===== src/rtl/bus_arbiter2.sv =====
// Two-master round-robin arbiter and sequencer for the peripheral bus.
// Serialises one transaction at a time, decodes the slave and returns read data with an ack pulse.
module bus_arbiter2 #(
    parameter int DATA_W  = 32,
    parameter int NUM_SLV = 5,
    parameter int RD_LAT  = 1
) (
    input  logic                       clk,
    input  logic                       reset,
    // Handshake: a master raises req with we/addr/wdata and holds it until its
    // one-cycle ack; fields are latched at grant, and a req still high once the
    // arbiter is back in IDLE is taken as a new transaction.
    input  logic                       m0_req,
    input  logic                       m0_we,
    input  logic [DATA_W-1:0]          m0_addr,
    input  logic [DATA_W-1:0]          m0_wdata,
    output logic                       m0_ack,
    input  logic                       m1_req,
    input  logic                       m1_we,
    input  logic [DATA_W-1:0]          m1_addr,
    input  logic [DATA_W-1:0]          m1_wdata,
    output logic                       m1_ack,
    output logic [DATA_W-1:0]          m_rdata,
    output logic                       m_err,
    output logic                       bus_we,
    output logic [DATA_W-1:0]          bus_addr,
    output logic [DATA_W-1:0]          bus_wdata,
    output logic [NUM_SLV-1:0]         bus_sel,
    input  logic [NUM_SLV*DATA_W-1:0]  s_rdata,
    output logic                       busy,
    output logic                       gnt_id
);

    localparam int HI_W  = DATA_W - 8;
    localparam int CNT_W = 3;

    typedef enum logic [1:0] {
        S_IDLE = 2'd0,
        S_ADDR = 2'd1,
        S_WAIT = 2'd2,
        S_DONE = 2'd3
    } state_t;

    state_t               state_q, state_d;
    logic                 last_gnt_q;
    logic                 gnt_q;
    logic                 we_q;
    logic                 mapped_q;
    logic [DATA_W-1:0]    addr_q;
    logic [DATA_W-1:0]    wdata_q;
    logic [NUM_SLV-1:0]   sel_q;
    logic [CNT_W-1:0]     cnt_q;
    logic [DATA_W-1:0]    rdata_q;

    logic                 any_req;
    logic                 win;
    logic                 win_we;
    logic [DATA_W-1:0]    win_addr;
    logic [DATA_W-1:0]    win_wdata;
    logic [NUM_SLV-1:0]   dec_sel;
    logic                 dec_hit;
    logic [DATA_W-1:0]    rd_slice;

    // Slave 0 sits at page 0x000000, slave i>0 at page 0x000020+i.
    function automatic logic [HI_W-1:0] slv_base(input int idx);
        if (idx == 0) begin
            return '0;
        end
        return HI_W'(32'h20 + idx);
    endfunction

    // When both request, the master that did not win last time goes first.
    always_comb begin
        any_req   = m0_req | m1_req;
        win       = (m0_req && m1_req) ? ~last_gnt_q : m1_req;
        win_we    = win ? m1_we    : m0_we;
        win_addr  = win ? m1_addr  : m0_addr;
        win_wdata = win ? m1_wdata : m0_wdata;
    end

    always_comb begin
        dec_sel = '0;
        dec_hit = 1'b0;
        for (int i = 0; i < NUM_SLV; i++) begin
            if (win_addr[DATA_W-1:8] == slv_base(i)) begin
                dec_sel[i] = 1'b1;
                dec_hit    = 1'b1;
            end
        end
    end

    always_comb begin
        rd_slice = '0;
        for (int i = 0; i < NUM_SLV; i++) begin
            if (sel_q[i]) begin
                rd_slice = s_rdata[i*DATA_W +: DATA_W];
            end
        end
    end

    always_ff @(posedge clk) begin
        if (!reset) begin
            state_q <= S_IDLE;
        end else begin
            state_q <= state_d;
        end
    end

    always_comb begin
        state_d = state_q;
        case (state_q)
            S_IDLE: if (any_req) state_d = S_ADDR;
            S_ADDR: state_d = (we_q || !mapped_q) ? S_DONE : S_WAIT;
            S_WAIT: if (cnt_q == '0) state_d = S_DONE;
            S_DONE: state_d = S_IDLE;
            default: state_d = S_IDLE;
        endcase
    end

    always_ff @(posedge clk) begin
        if (!reset) begin
            last_gnt_q <= 1'b1;
            gnt_q      <= 1'b0;
            we_q       <= 1'b0;
            mapped_q   <= 1'b0;
            addr_q     <= '0;
            wdata_q    <= '0;
            sel_q      <= '0;
            cnt_q      <= '0;
            rdata_q    <= '0;
        end else begin
            case (state_q)
                S_IDLE: begin
                    if (any_req) begin
                        gnt_q      <= win;
                        last_gnt_q <= win;
                        we_q       <= win_we;
                        addr_q     <= win_addr;
                        wdata_q    <= win_wdata;
                        sel_q      <= dec_sel;
                        mapped_q   <= dec_hit;
                    end
                end
                S_ADDR: cnt_q <= CNT_W'(RD_LAT - 1);
                S_WAIT: begin
                    if (cnt_q == '0) begin
                        rdata_q <= rd_slice;
                    end else begin
                        cnt_q <= cnt_q - CNT_W'(1);
                    end
                end
                default: ;
            endcase
        end
    end

    always_comb begin
        m0_ack    = 1'b0;
        m1_ack    = 1'b0;
        m_rdata   = '0;
        m_err     = 1'b0;
        bus_we    = 1'b0;
        bus_addr  = '0;
        bus_wdata = '0;
        bus_sel   = '0;
        busy      = (state_q != S_IDLE);
        gnt_id    = gnt_q;
        case (state_q)
            S_ADDR: begin
                bus_addr  = addr_q;
                bus_wdata = wdata_q;
                bus_sel   = sel_q;
                bus_we    = we_q & mapped_q;
            end
            S_WAIT: begin
                bus_addr  = addr_q;
                bus_wdata = wdata_q;
                bus_sel   = sel_q;
            end
            S_DONE: begin
                m0_ack  = ~gnt_q;
                m1_ack  = gnt_q;
                m_rdata = (!we_q && mapped_q) ? rdata_q : '0;
                m_err   = ~mapped_q;
            end
            default: ;
        endcase
    end

endmodule


===== config.mk =====
export PLATFORM = asap7
export DESIGN_NAME = bus_arbiter2
export DESIGN_NICKNAME = d
export VERILOG_FILES = /design/src/rtl/bus_arbiter2.sv
export SDC_FILE = /design/constraint.sdc
export NUM_CORES = 1
export LEC_CHECK = 0
export BUFFER_PORTS_ARGS = -buffer_cell BUFx2_ASAP7_75t_R
export CORE_MARGIN = 1
export CORE_UTILIZATION = 45
export CORNER = TC
export DETAILED_ROUTE_END_ITERATION = 8
export PLACE_DENSITY_LB_ADDON = 0.12
export REMOVE_ABC_BUFFERS = 1
export SETUP_SLACK_MARGIN = 10.0
export SYNTH_ARGS = -nofsm -noshare
export SYNTH_HDL_FRONTEND = slang
export SYNTH_SLANG_ARGS = --single-unit

===== constraint.sdc =====
# times in ps, capacitances in fF
create_clock -name clk -period 610 [get_ports clk]
set_input_delay 183 -clock clk [delete_from_list [all_inputs] [get_ports clk]]
set_output_delay 183 -clock clk [all_outputs]
set_load 5 [all_outputs]

==> reports/results.ini, run 1 <==
[flow_run]
cap_violations=0

[setup_path]
crit_required_ps=427
crit_path_end=bus_wdata[3]
cp-startpoint=state_q[1]
startpoint_type=flip-flop
r2r.worst_path.cells=6
r2r_start=sel_q[1]
crit_arrival_ps=374
rrSetupSlack_ps=199
r2r_end=rdata_q[27]
crit_type=flip-flop to output port
cp-end-kind=output port
cp_max_fo=70

[floorplanning]
die_h_um=17.4
boundaryPins=401
initial_core_util_pct=46.1
fp.dieArea_um2=303
num_rows=56
fp.dieW_um=17.4
coreArea_um2=232

[logic_synthesis]
syn-cell-area_um2=107
synthXorXnorAreaFrac_pct=0.450
yosys_warnings=1
synthCells=884
synth_simple_gate_area_share_pct=26.5
synth_cell_types=32
synth.largest_area_cell=DFFHQNx1
synth_fa_ha_area_share_pct=0
seq_area_frac_synth_pct=30.0
synth_area_leaders=DFFHQNx1 30%, OA211x2 15%, NOR2x1 9.2%, NAND2x1 7.9%, AND2x2 6.1%
synth_comb_area_leader=compound AO/OA/AOI/OAI gates
yosysTopAreaCellShare_pct=30.0
ys_ff_latch=110
syn_avg_cell_area_um2=0.121
synth_compound_area_share_pct=34.8

[detailed_routing]
wl_m3_mm=1.24
via_per_inst=7.26
antenna_left=0
drt_pass1_iterations=5
route.m4.wl_um=539
drt_iter0_drc=272
vias=9699
m2Wirelength_mm=1.10
drc=0
detail_route.wl_per_cell_um=2.30
wirelength_mm=3.08

[cts]
cts_root_buffer=BUFx4
ctsResizeCount=0
cts_buffers=9
cts.sinks=110
insertion_delay_ps=68
cts_hold_buf=0
cts_setup_buffers=0
clockBufferDepth=2
path_clk_slew_ps=33
cts_tree=done
htreeDepth=3

[global_route]
grt_remaining_overflow=0
grt_pass1_vias=8950
grt_max_degree=78
grt_use_total_pct=11.7
grt_pass1_wl_mm=4.58

[power_and_ir_drop]
leakagePower_uw=0.126
vdd_drop_max_uv=1880
powerDensity_nw_per_um2=4860
power_uw=660

[final_layout]
drive_above_1_share_pct=56.2
syn2layout_area_growth_pct=27.1
layout_common_cells=400 x BUFx2, 134 x OA211x2, 112 x NOR2x1
final_util_pct=58.5
seq_area_um2=32.1
nNetsFinal=1514
antenna_cells=0
final_common_cell=BUFx2
multiInputGateArea_um2=65.9
fill_cells=1327

[hold_path]
holdCritPathClass=flip-flop to flip-flop

[timing]
rsz0062_at_grt=no
max-slew-margin-rel_pct=24.8
hold_violations=0
maxSlewViolCount=0
fin_crit_sh_pct=91.2
finalSetupTns_ps=0
max_clock_freq_ghz=1.80
finalCriticalPeriod_ps=557
hold-worst-slack_ps=74.0
worst_pin_slew_ps=241
finalClockSkew_ps=5.56
setup_violations=0

[place]
gp_congestion=0.571
port_buffers=400
dp_hpwl_mm=2.31

[status]
status=finished, final reports clean

==> synth_stat cells <==
| cell type | n |
|---|---|
| XNOR2x2 | 3 |
| AND5x1 | 4 |
| INVx3 | 1 |
| BUFx3 | 9 |
| AND2x2 | 74 |
| OR3x1 | 10 |
| DFFHQNx1 | 110 |
| OAI22x1 | 1 |
| OA211x2 | 134 |
| AO221x1 | 32 |
| NAND2x1 | 96 |
| AOI211x1 | 1 |
| AO21x1 | 67 |
| OA22x2 | 32 |
| OA31x2 | 1 |
| OR4x1 | 7 |
| NAND2x2 | 1 |
| BUFx2 | 75 |
| AND3x1 | 5 |
| AND4x1 | 4 |
| INVx1 | 44 |
| AO32x1 | 1 |
| OR2x2 | 1 |
| NOR2x1 | 112 |
| OAI21x1 | 34 |
| OR5x1 | 4 |
| OA21x2 | 10 |
| AOI22x1 | 1 |
| AOI21x1 | 5 |
| INVx2 | 1 |
| BUFx6f | 1 |
| BUFx4f | 3 |
==> worst min path at each step <==
| stage | from | to | slack [ps] | depth (start not counted) |
|---|---|---|---|---|
| 6_report | cnt_q[2] | cnt_q[2] | 74 | 2 |
| 5_1_grt | cnt_q[2] | cnt_q[2] | 77 | 2 |
| 4_1_cts | cnt_q[2] | cnt_q[2] | 73 | 2 |
| 3_5_place_dp | cnt_q[2] | cnt_q[2] | 73 | 2 |
| 3_3_place_gp | cnt_q[2] | cnt_q[2] | 73 | 2 |
| 2_1_floorplan | cnt_q[2] | cnt_q[2] | 68 | 2 |
==> report_power, final <==
part           internal [µW]  switching (µW)
logic                    117             137
registers                263            29.7
clock network           39.0            75.4
total                    418             242
==> per-layer routing <==
metal  global-route usage (%)  vias up
M1                          -     3808
M2                       26.9     4887
M7                          0        -
M3                       20.2      826
M6                          0        0
M4                       6.24      176
M5                       4.68        2
==> sequential cells by signal, indices dropped and copies added (netlist names) <==
register and count:
addr_q 32, cnt_q 3, gnt_id 1, last_gnt_q 1, mapped_q 1, rdata_q 32
sel_q 5, state_q 2, wdata_q 32, we_q 1
==> cells by family (layout without fill, tap and decap cells) <==
group | count (synthesis) | after routing
buf+inv | 134 | 474
xor+xnor | 3 | 3
compound gates | 319 | 319
flops | 110 | 110
simple gates | 318 | 318
==> worst max-delay path: stages, from the launching register on <==
cell	delay [ps]
DFFHQNx1	102
XNOR2x2	53
BUFx6f	39
NOR2x1	29
BUFx2	36
==> metrics by stage <==
stage | cell area (µm²) | worst slack (ps) | std cells
2_1_floorplan | 100 | -126 | 796
4_1_cts | 136 | 65.2 | 1336
5_1_grt | 136 | 46.5 | 1336
3_3_place_gp | 134 | 152 | 1321
3_5_place_dp | 134 | 146 | 1321
6_report | 136 | 53.4 | 1336
==> cell type report <==
class,count,share of cell area [%]
Tap cell,112,2.41
Clock buffer,10,0.827
Clock inverter,5,0.526
Inverter,46,1.51
Sequential cell,110,23.7
Timing Repair Buffer,413,22.5
Multi-Input combinational cell,640,48.6
No activity file was read; power rests on OpenSTA's default activity.
==> run 2: changes to the inputs <==
==> constraint.sdc (replaced) <==
# times in ps, capacitances in fF
create_clock -name clk -period 610 [get_ports clk]
set_input_delay 61 -clock clk [delete_from_list [all_inputs] [get_ports clk]]
set_output_delay 61 -clock clk [all_outputs]
set_load 5 [all_outputs]
==> run 2 against run 1 <==
Worst setup slack gained 87 ps. Routed wire length grew 1.2%. Sequential cell count is the same. Critical path depth is the same. Core utilization grew 0.38 points. Sequential share of layout area shrank 0.15 points. Fmax grew 19%. Global-route usage grew 0.064 points. Critical endpoint is now bus_wdata[22]. Sequential power is essentially flat.
==> reports/results.ini, run 2 (same netlist as run 1, synthesis figures left out) <==
[status]
status=finished, final reports clean

[place]
gp_congestion=0.572
place_ws_ps=211
dp_hpwl_mm=2.33
port_buffers=400
dpl.cell_count=1322
placed_cell_area_um2=134

[cts]
clockBufferDepth=2
cts_root_buffer=BUFx4
cts_tree=done
ctsResizeCount=0
cts_setup_buffers=0
insertion_delay_ps=68
cts_buffers=9
htreeDepth=3
cts.sinks=110
cts_hold_buf=0
path_clk_slew_ps=34

[setup_path]
crit_arrival_ps=408
r2r_start=sel_q[1]
cp-end-kind=output port
r2r.worst_path.cells=6
rrSetupSlack_ps=200
startpoint_type=flip-flop
crit_type=flip-flop to output port
r2r_end=rdata_q[1]
crit_required_ps=549
cp_max_fo=31

[final_layout]
stdcell_count=1338
reg_top3=addr_q x32, rdata_q x32, wdata_q x32
fill_cells=1376
layout_common_cells=400 x BUFx2, 134 x OA211x2, 112 x NOR2x1
final_cell_area_um2=137
nNetsFinal=1515
antenna_cells=0
drive_above_1_share_pct=56.3
final_common_cell=BUFx2
syn2layout_area_growth_pct=27.9

[flow_run]
cap_violations=0

[timing]
final.setup.worst_slack_ps=141
setup_violations=0
maxSlewViolCount=0
finalCriticalPeriod_ps=469
fin_crit_sh_pct=76.9
finalClockSkew_ps=5.58
hold_violations=0
max_clock_freq_ghz=2.13
hold-worst-slack_ps=37.4
max-slew-margin-rel_pct=18.5
rsz0062_at_grt=no
finalSetupTns_ps=0
worst_pin_slew_ps=261

[hold_path]
holdPathStages=3
holdCritPathClass=primary input to flip-flop
holdPathEnd=wdata_q[25]
min-delay-start=m0_wdata[25]

[detailed_routing]
drc=0
drt_pass1_iterations=4
vias=9793
via_per_inst=7.32
antenna_left=0
drt_iter0_drc=257
wirelength_mm=3.11
detail_route.wl_per_cell_um=2.33

[global_route]
grt_pass1_wl_mm=4.62
grt_use_total_pct=11.8
grt_remaining_overflow=0
grt_pass1_vias=9140
grt_max_degree=73

[floorplanning]
num_rows=56
boundaryPins=401
initial_core_util_pct=46.1
die_h_um=17.4
fp.dieW_um=17.4
coreArea_um2=232
fp.dieArea_um2=303

[power_and_ir_drop]
leakagePower_uw=0.128
vdd_drop_max_uv=1840
powerDensity_nw_per_um2=5120

-- run 2: cell types whose count changed in the layout (fill, tap and decap cells not counted), sizes merged --
cell	before	now
BUF	423	427
INV	50	48
-- run 2: where the power goes --
part / leakage (µW) / switching (µW) / internal, µW / total, µW
logic: 0.0994 / 139 / 117 / 256
registers: 0.0248 / 28.4 / 263 / 291
clock network: 0.00347 / 75.9 / 76.0 / 152
total: 0.128 / 244 / 455 / 699
-- run 2: metrics by stage --
stage	utilization [%]	power [µW]
global route	58.9	721
global placement	57.8	557
floorplan	-	493
detailed placement	57.8	556
CTS	58.9	702
finish	58.9	699
-- run 2: how the worst max path moves through the flow --
stage               startpoint             to  slack [ps]  cells past startpoint
finish              state_q[1]  bus_wdata[22]         141                      4
global route        state_q[1]   bus_addr[28]         120                      4
CTS                 state_q[1]   bus_addr[29]         134                      4
detailed placement    sel_q[1]    rdata_q[19]         211                      6
global placement      sel_q[1]    rdata_q[31]         212                      6
floorplan               m0_req       sel_q[4]          -4                      4
-- run 2: area by class of cell --
class | instances | area, µm² | area share, %
well taps | 112 | 3.27 | 2.39
clock buffers | 13 | 2.20 | 1.61
flip-flops and latches | 110 | 32.1 | 23.5
clock inverters | 3 | 0.496 | 0.363
repair buffers | 414 | 30.6 | 22.4
inverters | 46 | 2.06 | 1.50
multi-input cells | 640 | 65.9 | 48.3
-- run 2: per-layer routing --
layer	global-route usage [%]	vias up	wire, µm
M2	26.7	4944	1070
M1	-	3811	-
M6	0	0	0
M4	7.55	181	600
M5	4.23	0	173
M3	20.1	857	1260
M7	0	-	0
-- run 2: critical path, cell delays in order, from the launching register on --
cell,delay (ps)
DFFHQNx1,103
XNOR2x2,107
BUFx3,71
NOR2x1,19
BUFx2,32
==> run 3: changes to the inputs <==
ABC_AREA = 1   (was unset)
CORE_UTILIZATION = 44   (was 45)
clock period = 385 ps   (was 610 ps; I/O delays follow)
==> run 3 against run 2 <==
Register-to-register slack got worse by 160 ps. Routed wire length shrank 2.1%. Worst setup slack got worse by 110 ps. Sequential cell count did not move. Critical path depth increased by 2. Clock skew decreased by 0.83 ps. Synthesized area down 0.52%. Global-route usage down 0.29 points. Final cell count increased by 4.7%. Critical path type unchanged. Critical endpoint is now bus_wdata[8]. Largest cell class unchanged. Largest power group is now combinational logic.
==> reports/results.ini, run 3 <==
[status]
status=finished, final reports clean

[global_route]
grt_max_degree=93
busiest_layer=M2
m4_usage_pct=6.40
grt_pass1_wl_mm=4.56
grt_remaining_overflow=0
grt_use_total_pct=11.5
grtUsagem2_pct=24.9
grt_pass1_vias=9063
grt_use_m3_pct=20.8

[final_layout]
antenna_cells=0
final_util_pct=58.0
reg_top3=addr_q x32, rdata_q x32, wdata_q x32
final_common_cell=BUFx2
stdcell_count=1401
fill_cells=1419
drive_above_1_share_pct=47.3
syn2layout_area_growth_pct=30.2
seq_area_um2=32.1
nNetsFinal=1576
final_cell_area_um2=138
layout_common_cells=414 x BUFx2, 156 x AO21x1, 131 x NOR2x1
multiInputGateArea_um2=64.6

[cts]
insertion_delay_ps=68
cts_tree=done
clockBufferDepth=2
cts.sinks=110
cts_root_buffer=BUFx4
htreeDepth=3
cts_buffers=9
path_clk_slew_ps=33

[logic_synthesis]
ys_ff_latch=110
seq_area_frac_synth_pct=30.2
synthCells=910
synth_fa_ha_area_share_pct=0
synthXorXnorAreaFrac_pct=0
synth_simple_gate_area_share_pct=23.0
yosysTopAreaCellShare_pct=30.2
syn_avg_cell_area_um2=0.117
syn-cell-area_um2=106
synth_comb_area_leader=compound AO/OA/AOI/OAI gates
yosys_warnings=1
async_reset_ff_share_pct=0
synthTopCellsByCount=157 x AO21x1, 132 x NOR2x1, 110 x DFFHQNx1
synth-main-ff-cell=DFFHQNx1
synth_area_leaders=DFFHQNx1 30%, AO21x1 13%, NOR2x1 11%, OA211x2 9.9%, NAND2x1 6.7%
synth_cell_types=29
synth.largest_area_cell=DFFHQNx1
synth.most_common_cell=AO21x1
synth_compound_area_share_pct=37.5

[floorplanning]
fp.dieArea_um2=308
boundaryPins=401
initial_core_util_pct=44.6
die_h_um=17.5
fp.dieW_um=17.5
coreArea_um2=239
num_rows=57

[hold_path]
holdCritPathClass=primary input to flip-flop

[detailed_routing]
drc=0
drt_pass1_iterations=4
detail_route.wl_per_cell_um=2.17
antenna_left=0
wirelength_mm=3.05
drt_iter0_drc=277
via_per_inst=6.88
vias=9643

[timing]
finalClockSkew_ps=4.75
fin_crit_sh_pct=91.7
worst_pin_slew_ps=229
max-slew-margin-rel_pct=28.3
hold_violations=0
maxSlewViolCount=0
max_clock_freq_ghz=2.83
finalCriticalPeriod_ps=353
rsz0062_at_grt=no
setup_violations=0

[place]
dpl.cell_count=1365
dp_hpwl_mm=2.31
gp_congestion=0.565
port_buffers=400
placed_cell_area_um2=135

[setup_path]
worst_path_largest_cell_delay_ps=70
crit_buf_inv=3
path_cells=INVx1 > NOR2x1 > NOR2x2 > BUFx6f > NOR2x1 > BUFx2
startpoint_type=flip-flop
critical_path.most_common_cell=NOR2x1
cp_max_fo=18
critical_path.top_delay_family=buffers and inverters
crit_required_ps=347
cp-end-kind=output port
slowest_stage=DFFHQNx1
rrSetupSlack_ps=41
crit_arrival_ps=314
crit_type=flip-flop to output port

[flow_run]
cap_violations=0

[power_and_ir_drop]
leakagePower_uw=0.119
powerDensity_nw_per_um2=7820
vdd_drop_max_uv=2560

run 3: path summary, 6_finish.rpt:
kind,from,to,depth (start not counted)
hold / removal,s_rdata[142],rdata_q[14],4
hold reg to reg,cnt_q[2],cnt_q[2],2
setup / recovery,state_q[0],bus_wdata[8],6
setup reg to reg,last_gnt_q,mapped_q,10
run 3: cell type report:
type / count / area share (%)
Clock inverter: 6 / 0.622
Tap cell: 114 / 2.40
Sequential cell: 110 / 23.2
Clock buffer: 10 / 0.811
Multi-Input combinational cell: 646 / 46.6
Timing Repair Buffer: 441 / 23.9
Inverter: 74 / 2.40
run 3: worst reg2reg max path, delay by kind of cell (launching register included):
kind,cells,stage delay [ps]
DFF,1,63
buffers and inverters,1,35
AOI/OAI and AO/OA,4,67
and+or+nand+nor,5,177
run 3: per-stage QoR:
stage | setup slack [ps] | TNS [ps] | hold WS (ps) | total power, µW
after detailed placement | 69.6 | 0 | 60.5 | 901
after global routing | 18.3 | 0 | 0.00677 | 1120
after CTS | 14.6 | 0 | 0.409 | 1080
after global placement | 70.6 | 0 | 61.1 | 899
final | 32.1 | 0 | 3.35 | 1080
after floorplan | -355 | -35674 | 42.1 | 785
run 3: repair_timing:
| action | 4_1_cts | 5_1_grt |
|---|---|---|
| hold buffers | 4 | 10 |
| gates cloned | 0 | 1 |
| setup buffers | 0 | 5 |
| endpoints found under the setup margin | 66 | 68 |
| pin swaps | 0 | 1 |
| gates resized for setup | 1 | 2 |
| endpoints found under the hold margin | 4 | 10 |
run 3: layer usage:
layer | routed length (µm) | vias to the layer above
M1 | - | 3870
M2 | 1090 | 4843
M3 | 1280 | 725
M4 | 488 | 205
M5 | 190 | 0
M6 | 0 | 0
M7 | 0 | -
run 3: kinds of logic after synthesis:
| group | after synthesis |
|---|---|
| buf+inv | 155 |
| flops | 110 |
| simple gates | 271 |
| compound gates | 374 |
run 3: report_power, final:
part / internal (µW) / switching, µW / total, µW
Clock: 64.2 / 125 / 189
Sequential: 398 / 29.8 / 427
Combinational: 219 / 246 / 466
